File: config.mk
export PLATFORM = asap7
export DESIGN_NAME = phase_gen
export DESIGN_NICKNAME = d
export VERILOG_FILES = /design/src/rtl/phase_gen.sv
export SDC_FILE = /design/constraint.sdc
export NUM_CORES = 1
export LEC_CHECK = 0
export BUFFER_PORTS_ARGS = -buffer_cell BUFx2_ASAP7_75t_R
export CELL_PAD_IN_SITES_DETAIL_PLACEMENT = 1
export CELL_PAD_IN_SITES_GLOBAL_PLACEMENT = 2
export CORE_UTILIZATION = 40
export CORNER = TC
export CTS_CLUSTER_SIZE = 28
export DETAILED_ROUTE_END_ITERATION = 12
export PLACE_DENSITY = 0.85
export SYNTH_ARGS = -nofsm -noshare
export SYNTH_HDL_FRONTEND = slang
export SYNTH_SLANG_ARGS = --single-unit
export TNS_END_PERCENT = 1
File: constraint.sdc
# times in ps, capacitances in fF
create_clock -name clk_100M -period 682 [get_ports clk_100M]
set_input_delay 68.2 -clock clk_100M [delete_from_list [all_inputs] [get_ports clk_100M]]
set_output_delay 68.2 -clock clk_100M [all_outputs]
set_load 10 [all_outputs]
File: src/rtl/phase_gen.sv
// Multi-channel phase-strobe generator: a programmable-period tick counter drives
// NUM_CH registered [rise, fall) windows, with shadow config committed at period boundaries.
module phase_gen #(
  parameter int NUM_CH = 4,
  parameter int CNT_W = 6,
  parameter int PERIOD_INIT = 20,
  parameter logic [NUM_CH*CNT_W-1:0] RISE_INIT = {6'd19, 6'd1, 6'd7, 6'd0},
  parameter logic [NUM_CH*CNT_W-1:0] FALL_INIT = {6'd20, 6'd2, 6'd14, 6'd0}
) (
  input  logic                         clk_100M,
  input  logic                         rst,
  input  logic                         start,
  input  logic                         oneshot,
  input  logic                         run_en,
  input  logic                         cfg_we,
  input  logic [$clog2(NUM_CH+1)-1:0]  cfg_sel,
  input  logic [CNT_W-1:0]             cfg_rise,
  input  logic [CNT_W-1:0]             cfg_fall,
  output logic [NUM_CH-1:0]            ph_out,
  output logic [CNT_W-1:0]             cnt,
  output logic                         period_start,
  output logic                         period_done,
  output logic                         busy,
  output logic                         cfg_pending
);

  localparam int SEL_W = $clog2(NUM_CH+1);

  typedef enum logic {IDLE = 1'b0, RUN = 1'b1} state_e;

  state_e              state_q, state_d;
  logic [CNT_W-1:0]    cnt_q, cnt_d;
  logic [NUM_CH-1:0]   ph_q, ph_d;
  logic                start_q, start_d;
  logic                done_q, done_d;
  logic                pending_q;

  logic [CNT_W-1:0]    actRise_q [NUM_CH];
  logic [CNT_W-1:0]    actFall_q [NUM_CH];
  logic [CNT_W-1:0]    shRise_q  [NUM_CH];
  logic [CNT_W-1:0]    shFall_q  [NUM_CH];
  logic [CNT_W-1:0]    actPer_q, shPer_q;

  logic                wrap, commit, cfgHit;
  logic [CNT_W-1:0]    perWr;

  assign wrap   = (state_q == RUN) && run_en && (cnt_q == actPer_q - CNT_W'(1));
  assign commit = (state_q == IDLE) || wrap;
  assign cfgHit = cfg_we && (cfg_sel <= SEL_W'(NUM_CH));
  assign perWr  = (cfg_rise < CNT_W'(2)) ? CNT_W'(2) : cfg_rise;

  // Status pulses are registered alongside ph_out, so they lag the tick they describe by one cycle.
  always_comb begin
    state_d = state_q;
    cnt_d   = cnt_q;
    ph_d    = ph_q;
    start_d = 1'b0;
    done_d  = 1'b0;
    case (state_q)
      IDLE: begin
        cnt_d = '0;
        ph_d  = '0;
        if (start) state_d = RUN;
      end
      RUN: begin
        if (run_en) begin
          start_d = (cnt_q == '0);
          done_d  = wrap;
          cnt_d   = wrap ? '0 : cnt_q + CNT_W'(1);
          for (int i = 0; i < NUM_CH; i++) begin
            ph_d[i] = (cnt_q >= actRise_q[i]) && (cnt_q < actFall_q[i]);
          end
          if (wrap && oneshot) begin
            state_d = IDLE;
            ph_d    = '0;
          end
        end
      end
      default: state_d = IDLE;
    endcase
  end

  always_ff @(posedge clk_100M or posedge rst) begin
    if (rst) begin
      state_q <= IDLE;
      cnt_q   <= '0;
      ph_q    <= '0;
      start_q <= 1'b0;
      done_q  <= 1'b0;
    end else begin
      state_q <= state_d;
      cnt_q   <= cnt_d;
      ph_q    <= ph_d;
      start_q <= start_d;
      done_q  <= done_d;
    end
  end

  // A write coinciding with a commit lands in shadow after the copy, so it stays pending.
  always_ff @(posedge clk_100M or posedge rst) begin
    if (rst) begin
      for (int i = 0; i < NUM_CH; i++) begin
        actRise_q[i] <= RISE_INIT[i*CNT_W +: CNT_W];
        actFall_q[i] <= FALL_INIT[i*CNT_W +: CNT_W];
        shRise_q[i]  <= RISE_INIT[i*CNT_W +: CNT_W];
        shFall_q[i]  <= FALL_INIT[i*CNT_W +: CNT_W];
      end
      actPer_q  <= CNT_W'(PERIOD_INIT);
      shPer_q   <= CNT_W'(PERIOD_INIT);
      pending_q <= 1'b0;
    end else begin
      if (commit) begin
        for (int i = 0; i < NUM_CH; i++) begin
          actRise_q[i] <= shRise_q[i];
          actFall_q[i] <= shFall_q[i];
        end
        actPer_q <= shPer_q;
      end
      for (int i = 0; i < NUM_CH; i++) begin
        if (cfgHit && (cfg_sel == SEL_W'(i))) begin
          shRise_q[i] <= cfg_rise;
          shFall_q[i] <= cfg_fall;
        end
      end
      if (cfgHit && (cfg_sel == SEL_W'(NUM_CH))) shPer_q <= perWr;
      pending_q <= cfgHit | (pending_q & ~commit);
    end
  end

  assign ph_out       = ph_q;
  assign cnt          = cnt_q;
  assign period_start = start_q;
  assign period_done  = done_q;
  assign busy         = (state_q == RUN);
  assign cfg_pending  = pending_q;

endmodule
==> results of run 1 <==
-- per-layer routing --
| layer | global-route usage (%) | vias up |
|---|---|---|
| M1 | - | 2106 |
| M4 | 2.059 | 25 |
| M3 | 14.45 | 271 |
| M5 | 2.035 | 0 |
| M7 | 0 | - |
| M2 | 20.08 | 3461 |
| M6 | 0 | 0 |
-- critical path: cells and delay by family (launching register included) --
family / cells / cell delay, ps
and+or+nand+nor: 3 / 126
AOI/OAI and AO/OA: 1 / 38
buffers and inverters: 2 / 131
DFF: 1 / 118
-- cells in the final DEF, fill, tap and decap left out, types with 12 or more instances in the layout --
cell and count:
DFFASRHQNx1 122, TIEHIx1 122, OA21x2 110, AOI21x1 61, NAND2x1 60, BUFx2 39
INVx1 35, BUFx10 23, OA211x2 16, OR3x1 12
-- timing repair --
item,4_1_cts,5_1_grt
endpoints found under the hold margin,1,0
hold buffers,1,0
resized for setup,0,0
-- cells by family (layout without fill, tap and decap cells) --
group	count (synthesis)	after routing	synth area share (%)
flops	122	122	50.23
simple gates	118	118	11.62
xor+xnor	19	19	3.373
buf+inv	79	108	6.762
fa+ha+maj	8	8	1.140
compound gates	223	223	26.83
other cells	1	122	0.04751
-- power by group through the flow --
stage	Sequential, mW	Combinational, mW	Clock (mW)
floorplan	0.365	0.327	0
global placement	0.390	0.331	0
detailed placement	0.393	0.338	0
CTS	0.388	0.339	0.239
global route	0.394	0.354	0.246
finish	0.388	0.338	0.237
-- flip-flops by register name, indices dropped and copies added, names as in the netlist, 4 cells and up --
signal     cells
actPer_q       6
actRise_q     24
cnt            6
actFall_q     24
shPer_q        6
shRise_q      24
ph_out         4
shFall_q      24
-- worst max path at each step --
| stage | startpoint | to | slack, ps | depth (start not counted) |
|---|---|---|---|---|
| 6_report | cnt[4] | cnt[3] | 223 | 6 |
| 2_1_floorplan | rst | actFall_q[13] | 99 | 1 |
| 3_3_place_gp | busy | cfg_pending | 243 | 7 |
| 3_5_place_dp | cnt[4] | cfg_pending | 236 | 6 |
| 5_1_grt | cnt[4] | cnt[3] | 209 | 6 |
| 4_1_cts | cnt[4] | cfg_pending | 232 | 6 |
-- final cells by class --
cell class / count / area, sq um / share of cell area, %
Clock buffer: 28 / 5.088 / 4.874
Clock inverter: 3 / 0.2333 / 0.2234
Inverter: 37 / 1.691 / 1.620
Multi-Input combinational cell: 368 / 39.56 / 37.89
Sequential cell: 122 / 46.25 / 44.30
Tap cell: 110 / 3.208 / 3.072
Tie cell: 122 / 5.336 / 5.111
Timing Repair Buffer: 40 / 3.047 / 2.919
-- through the flow --
stage / utilization (%) / instance area [sq um]
2_1_floorplan: - / 97.37
3_3_place_gp: 44.10 / 99.01
5_1_grt: 46.50 / 104.4
6_report: 46.50 / 104.4
3_5_place_dp: 44.10 / 99.01
4_1_cts: 46.50 / 104.4
==> run metrics, run 1 <==
GRT overflow 0; sw frac 34.79%; reg2reg setup slack 223 ps; clock-pin slew on the worst setup and hold paths 14 ps; most used cell, CP AND3x1; Worst setup SP type flip-flop; Finished Layout Cells 830; synth-to-layout area growth 13.40%; Clk Latency, worst-skew pair 84 ps; Tightest Pin Transition 242.1 ps; pre-CTS WS 235.8 ps; Pins Over Slew Limit 0; Yosys cell types 37; internal power 0.6277 mW; DR WL M3 897 um; PortBufs 34; global-route wire length before repair 2964 um; initial drt markers 137; hold path cells 3; LEAKAGE 75.96 nW; Synth area leader DFFASRHQNx1; drt pass-1 iters 3; Mapped Cells 570; clock tree root driver cell BUFx4; Fin Clk Skew 5.136 ps; top_reg_cell synth DFFASRHQNx1; I/O pin total 35; Chip Height 17.17 um; Final Hold Viols 0; Yosys reg bits 122; WL M4 132 um; Max clock buf depth 2; htree depth 4; ANT nets after route 0; Num CTS Buffers 17; clock network fraction of total power 24.6%; Hold WS 2.700 ps; largest net degree at the start of global routing 61; Fin Setup TNS 0 ps; ys async rst share 100.0%; row count 55; fraction of layout cells with a size suffix above 1 33.89%; Required @ worst endpoint 744 ps; average size of a mapped cell 0.1615 sq um; Tot GR Track Use 7.831%; Slew Limit Headroom 24.34%; clk sinks 122; Starting Density 41.01%; Max Fclk 2179 MHz; # Post-CTS Setup Buffers 0; reg-to-reg endpoint cnt[3]; sequential fraction of the synthesis area 50.23%; max_cap viols 0; arrival time at the worst endpoint 521 ps; vias per inst 7.064; nets 729; RSZ-0062 raised after global routing false; Die W 17.17 um; Routed M2 length 816 um; Vias 5863; Logic pwr share 35.1%; crit end category flip-flop; most common cell in the netlist DFFASRHQNx1; Final Routed Wirelength 1873 um; Max Used Layer M5; Die ar. 294.8 sq um; register share of total power 40.3%; status finished clean; CP max FO 38; crit path kind reg2reg; Final period util 67.28%; hold endpoint busy; CP peak stage delay 118 ps; number of diodes 0; hold_sp start; Ys Warns 1; Switch Pwr 0.3350 mW; number of global-route vias before repair 5425; CTS tree built; crit path max-delay cell type DFFASRHQNx1; area of the mapped netlist 92.07 sq um; FF-to-FF path depth 6; RePlAce Congestion 0.5408; Yosys top cell area share 50.23%; Routed wire per std cell 2.257 um; power consumption 0.9627 mW; DR DRC count 0; power density cells 9221 mW/mm^2; reg2reg start cnt[4]; filler instances 1366; synth cell count leaders 122 x DFFASRHQNx1, 110 x OA21x2, 61 x AOI21x1; area of the core 224.5 sq um; main area contributors after synthesis DFFASRHQNx1 50%, OA21x2 12%, AOI21x1 7.7%; worst hold path type in2reg; Cell Chain, Critical Path INVx1, AND3x1, OA211x2, NOR2x2, BUFx6f, AND3x1; final worst slack 223.2 ps; Final HPWL DP 1329 um; VDD IR-drop max 2203 uV; final setup vio count 0; Placed Cells 798; fin crit period 458.8 ps
No activity file was read; power rests on OpenSTA's default activity.
==> inputs of run 2 (changes only) <==
==> constraint.sdc (replaced) <==
# times in ps, capacitances in fF
create_clock -name clk_100M -period 470 [get_ports clk_100M]
set_input_delay 47 -clock clk_100M [delete_from_list [all_inputs] [get_ports clk_100M]]
set_output_delay 47 -clock clk_100M [all_outputs]
set_load 10 [all_outputs]
==> run metrics, run 2 (synthesized netlist as in run 1, its figures left out) <==
GR Layer Usage M4 2.243% (+0.18 points); hold endpoint period_done; CP max FO 55 (+45%); number of diodes 0 (unchanged); filler instances 1400 (+2.5%); Max clock buf depth 2 (unchanged); reg-to-reg endpoint actPer_q[2]; htree depth 4 (unchanged); M2 usage 21.14% (+1.1 points); I/O pin total 35 (unchanged); CTS resizes 0 (unchanged); max_cap viols 0 (unchanged); Max Fclk 2471 MHz (+13%); Worst setup SP type flip-flop; row count 55 (unchanged); Tot GR Track Use 8.207% (+0.38 points); Bufs and invs on worst path 1 (-1); Starting Density 41.01% (unchanged); Seq. cell area 46.25 sq um (unchanged); RePlAce Congestion 0.5680 (+5.0%); crit path kind reg2reg; GRT busiest layer M2; fin crit period 404.7 ps (-54.16 ps); Routed wire per std cell 2.254 um (about the same); reg2reg start cnt[5]; power consumption 1.403 mW (+46%); Final Hold Viols 0 (unchanged); fin util 47.40% (+0.90 points); M3 Track Usage GR 15.06% (+0.61 points); crit end category flip-flop; initial drt markers 159 (+16%); Final Routed Wirelength 1932 um (+3.2%); Die W 17.17 um (unchanged); Final period util 86.10% (+19 points); largest net degree at the start of global routing 60 (-1.6%); power density cells 13180 mW/mm^2 (+43%); area of the multi-input gates 39.56 sq um (unchanged); CP top delay family compound AO/OA/AOI/OAI gates; CTS tree built; Num CTS Buffers 17 (unchanged); GRT overflow 0 (unchanged); area of the core 224.5 sq um (unchanged); ANT nets after route 0 (unchanged); Fin Clk Skew 5.465 ps (+0.3287 ps); Finished Layout Cells 857 (+3.3%); drt pass-1 iters 3 (unchanged); RSZ-0062 raised after global routing false; Final HPWL DP 1368 um (+2.9%); worst hold path type in2reg; hold path cells 3 (unchanged); clk sinks 122 (unchanged); CP peak stage delay 90 ps (-28 ps); Tightest Pin Transition 245.0 ps (+2.877 ps); fraction of layout cells with a size suffix above 1 36.28% (+2.4 points); Placed Cells 805 (+0.88%); crit path max-delay cell type DFFASRHQNx1; Required @ worst endpoint 529 ps (-215 ps); PortBufs 34 (unchanged); Chip Height 17.17 um (unchanged); Pins Over Slew Limit 0 (unchanged); Cell Chain, Critical Path XNOR2x1, NOR3x1, AO32x1, OA211x2, BUFx3, OA21x2, AOI21x1; number of global-route vias before repair 5594 (+3.1%); Hold WS 6.501 ps (+3.802 ps); hold_sp run_en; final setup vio count 0 (unchanged); Vias 6044 (+3.1%); DR DRC count 0 (unchanged); Die ar. 294.8 sq um (unchanged); global-route wire length before repair 3095 um (+4.4%); most frequent cells in the layout 122 x DFFASRHQNx1, 122 x TIEHIx1, 110 x OA21x2; arrival time at the worst endpoint 464 ps (-57 ps); FF-to-FF path depth 7 (+1); LEAKAGE 78.09 nW (+2.8%); VDD IR-drop max 3254 uV (+48%); synth-to-layout area growth 15.60%; reg2reg setup slack 65 ps (-158 ps); nets 756 (+3.7%); clock-pin slew on the worst setup and hold paths 14 ps (about the same); vias per inst 7.053 (-0.16%); Clk Latency, worst-skew pair 84 ps (about the same); Fin Setup TNS 0 ps (unchanged); status finished clean; clock tree root driver cell BUFx4; Slew Limit Headroom 23.44% (-0.90 points)
==> run 2: worst register-to-register path, stage by stage (launching register included) <==
cell	delay, ps
DFFASRHQNx1	90
XNOR2x1	38
NOR3x1	22
AO32x1	35
OA211x2	38
BUFx3	45
OA21x2	100
AOI21x1	14
==> run 2: layout make-up <==
type                            instances  area share [%]
Tap cell                              110           3.014
Clock buffer                           27           4.603
Multi-Input combinational cell        368           37.16
Timing Repair Buffer                   67           4.863
Inverter                               37           1.589
Tie cell                              122           5.014
Sequential cell                       122           43.45
Clock inverter                          4          0.3014
==> run 2: metrics by stage <==
step / area [sq um] / setup slack [ps]
floorplan: 97.38 / 137.9
CTS: 106.3 / 80.56
global placement: 99.68 / 90.26
detailed placement: 99.68 / 87.22
global route: 106.4 / 63.72
finish: 106.4 / 65.33
==> run 2: worst max-delay path by stage <==
stage | slack [ps] | cells after the start | start | endpoint
finish | 65 | 7 | cnt[5] | actPer_q[2]
global route | 64 | 7 | cnt[2] | actRise_q[13]
CTS | 81 | 7 | busy | cnt[5]
detailed placement | 87 | 7 | busy | cnt[5]
global placement | 90 | 7 | busy | cnt[5]
floorplan | 138 | 8 | busy | actFall_q[11]
==> run 2: power breakdown <==
group / internal [mW] / switching (mW) / leakage [nW]
logic: 0.259 / 0.256 / 47.0
clock network: 0.213 / 0.124 / 7.47
registers: 0.440 / 0.111 / 23.6
==> run 2: routing by layer <==
metal  routed length [um]  vias up
M1                      -     2160
M2                    836     3559
M3                    919      295
M4                    142       30
M5                     33        0
M6                      0        0
M7                      0        -
==> run 2: timing repair <==
action / CTS / global route
endpoints found under the hold margin: 77 / 2
setup buffers: 0 / 0
hold buffers: 19 / 2
==> inputs of run 3 (changes only) <==
--- a/config.mk
+++ b/config.mk
@@ -6,13 +6,14 @@
 export NUM_CORES = 1
 export LEC_CHECK = 0
 export BUFFER_PORTS_ARGS = -buffer_cell BUFx2_ASAP7_75t_R
+export CAP_MARGIN = 20
 export CELL_PAD_IN_SITES_DETAIL_PLACEMENT = 1
 export CELL_PAD_IN_SITES_GLOBAL_PLACEMENT = 2
 export CORE_UTILIZATION = 40
 export CORNER = TC
 export CTS_CLUSTER_SIZE = 28
 export DETAILED_ROUTE_END_ITERATION = 12
-export PLACE_DENSITY = 0.85
+export PLACE_DENSITY_LB_ADDON = 0.3
 export SYNTH_ARGS = -nofsm -noshare
 export SYNTH_HDL_FRONTEND = slang
 export SYNTH_SLANG_ARGS = --single-unit
==> constraint.sdc (replaced) <==
# times in ps, capacitances in fF
create_clock -name clk_100M -period 470 [get_ports clk_100M]
set_input_delay 23.5 -clock clk_100M [delete_from_list [all_inputs] [get_ports clk_100M]]
set_output_delay 23.5 -clock clk_100M [all_outputs]
set_load 10 [all_outputs]
==> run metrics, run 3 (synthesized netlist as in run 1, its figures left out) <==
Starting Density 41.01% (unchanged); Pins Over Slew Limit 0 (unchanged); I/O pin total 35 (unchanged); Cell Chain, Critical Path XNOR2x1, NOR3x1, AO32x1, OA211x2, NOR2x2, BUFx6f, AO22x2, BUFx2; FF-to-FF path depth 8 (+1); Die ar. 294.8 sq um (unchanged); worst hold path type in2reg; CTS tree built; row count 55 (unchanged); Worst path depth 8 (+1); Clk Latency, worst-skew pair 85 ps (about the same); Chip Height 17.17 um (unchanged); global-route wire length before repair 3183 um (+2.8%); Num CTS Buffers 17 (unchanged); Max clock buf depth 2 (unchanged); Final HPWL DP 1377 um (+0.68%); fraction of layout cells with a size suffix above 1 37.94% (+1.7 points); Vias 6212 (+2.8%); Hold WS 3.976 ps (-2.526 ps); CP top delay family compound AO/OA/AOI/OAI gates; htree depth 4 (unchanged); Final Routed Wirelength 2024 um (+4.8%); arrival time at the worst endpoint 484 ps (+20 ps); crit path max-delay cell type DFFASRHQNx1; Final Hold Viols 0 (unchanged); Tightest Pin Transition 249.9 ps (+4.920 ps); Fin Setup TNS 0 ps (unchanged); Final period util 89.25% (+3.2 points); LEAKAGE 79.48 nW (+1.8%); # Post-CTS Setup Buffers 0 (unchanged); power consumption 1.400 mW (-0.24%); number of global-route vias before repair 5751 (+2.8%); fin crit period 419.5 ps (+14.81 ps); CTS resizes 0 (unchanged); Fin Clk Skew 6.158 ps (+0.6928 ps); largest net degree at the start of global routing 60 (unchanged); VDD IR-drop max 3710 uV (+14%); Die W 17.17 um (unchanged); Tot GR Track Use 8.509% (+0.30 points); GRT overflow 0 (unchanged); Max Fclk 2384 MHz (-3.5%); ANT nets after route 0 (unchanged); final setup vio count 0 (unchanged); Slew Limit Headroom 21.90% (-1.5 points); Worst setup SP type flip-flop; RSZ-0062 raised after global routing false; crit end category flip-flop; most frequent cells in the layout 122 x DFFASRHQNx1, 122 x TIEHIx1, 110 x OA21x2; crit path kind reg2reg; clock-pin slew on the worst setup and hold paths 14 ps (about the same); clock tree root driver cell BUFx4; area of the core 224.5 sq um (unchanged); initial drt markers 203 (+28%); RePlAce Congestion 0.5490 (-3.3%); drt pass-1 iters 3 (unchanged); status finished clean; CP peak stage delay 96 ps (+6 ps); synth-to-layout area growth 17.10%; Required @ worst endpoint 534 ps (+5 ps); Hold Buf Count CTS 37 (+18); DR DRC count 0 (unchanged); max_cap viols 0 (unchanged); clk sinks 122 (unchanged); power density cells 12980 mW/mm^2 (-1.5%); number of diodes 0 (unchanged); PortBufs 34 (unchanged); hold path cells 4 (+1); CP max FO 24 (-56%); vias per inst 7.083 (+0.44%); nets 777 (+2.8%); Bufs and invs on worst path 2 (+1); Routed wire per std cell 2.308 um (+2.4%)
[run 3: final timing paths]
check / from / endpoint / slack [ps]
max in group asynchronous: rst / actPer_q[2] / 309
min: run_en / period_done / 4
min in group asynchronous: rst / shRise_q[19] / 12
min reg2reg: actRise_q[13] / actRise_q[13] / 58
max: cnt[5] / cfg_pending / 51
max reg2reg: cnt[5] / cfg_pending / 51
[run 3: area by class of cell]
class	instances	area, sq um
fill	1409	116.7
clock buffer	25	4.622
sequential	122	46.25
multi-input combinational	368	39.56
tie	122	5.336
clock inverter	5	0.3937
timing repair buffer	88	6.765
inverter	37	1.691
tap	110	3.208
[run 3: where the power goes]
| group | switching (mW) | internal (mW) | total (mW) |
|---|---|---|---|
| combinational | 0.257 | 0.262 | 0.519 |
| sequential | 0.114 | 0.440 | 0.553 |
| clock | 0.124 | 0.203 | 0.327 |
| total | 0.495 | 0.905 | 1.40 |
[run 3: worst reg2reg max path: stages (launching register included)]
cell and delay, ps:
DFFASRHQNx1 96, XNOR2x1 41, NOR3x1 23, AO32x1 37, OA211x2 39, NOR2x2 53
BUFx6f 54, AO22x2 40, BUFx2 17
[run 3: metal layers]
layer  global-route usage (%)  vias up  wire length (um)
M1                          -     2200                 -
M7                          0        -                 0
M6                          0        0                 0
M5                      2.049        0                31
M4                      1.679       24               124
M2                      22.09     3714               888
M3                      16.03      274               980
[run 3: per-stage QoR]
step	std cells	setup WS, ps	instance area, sq um	util, %
3_5_place_dp	805	76.91	99.74	44.42
4_1_cts	872	54.81	107.5	47.86
3_3_place_gp	805	82.21	99.74	44.42
6_report	877	50.52	107.8	48.02
2_1_floorplan	691	137.9	97.38	-
5_1_grt	877	43.88	107.8	48.02
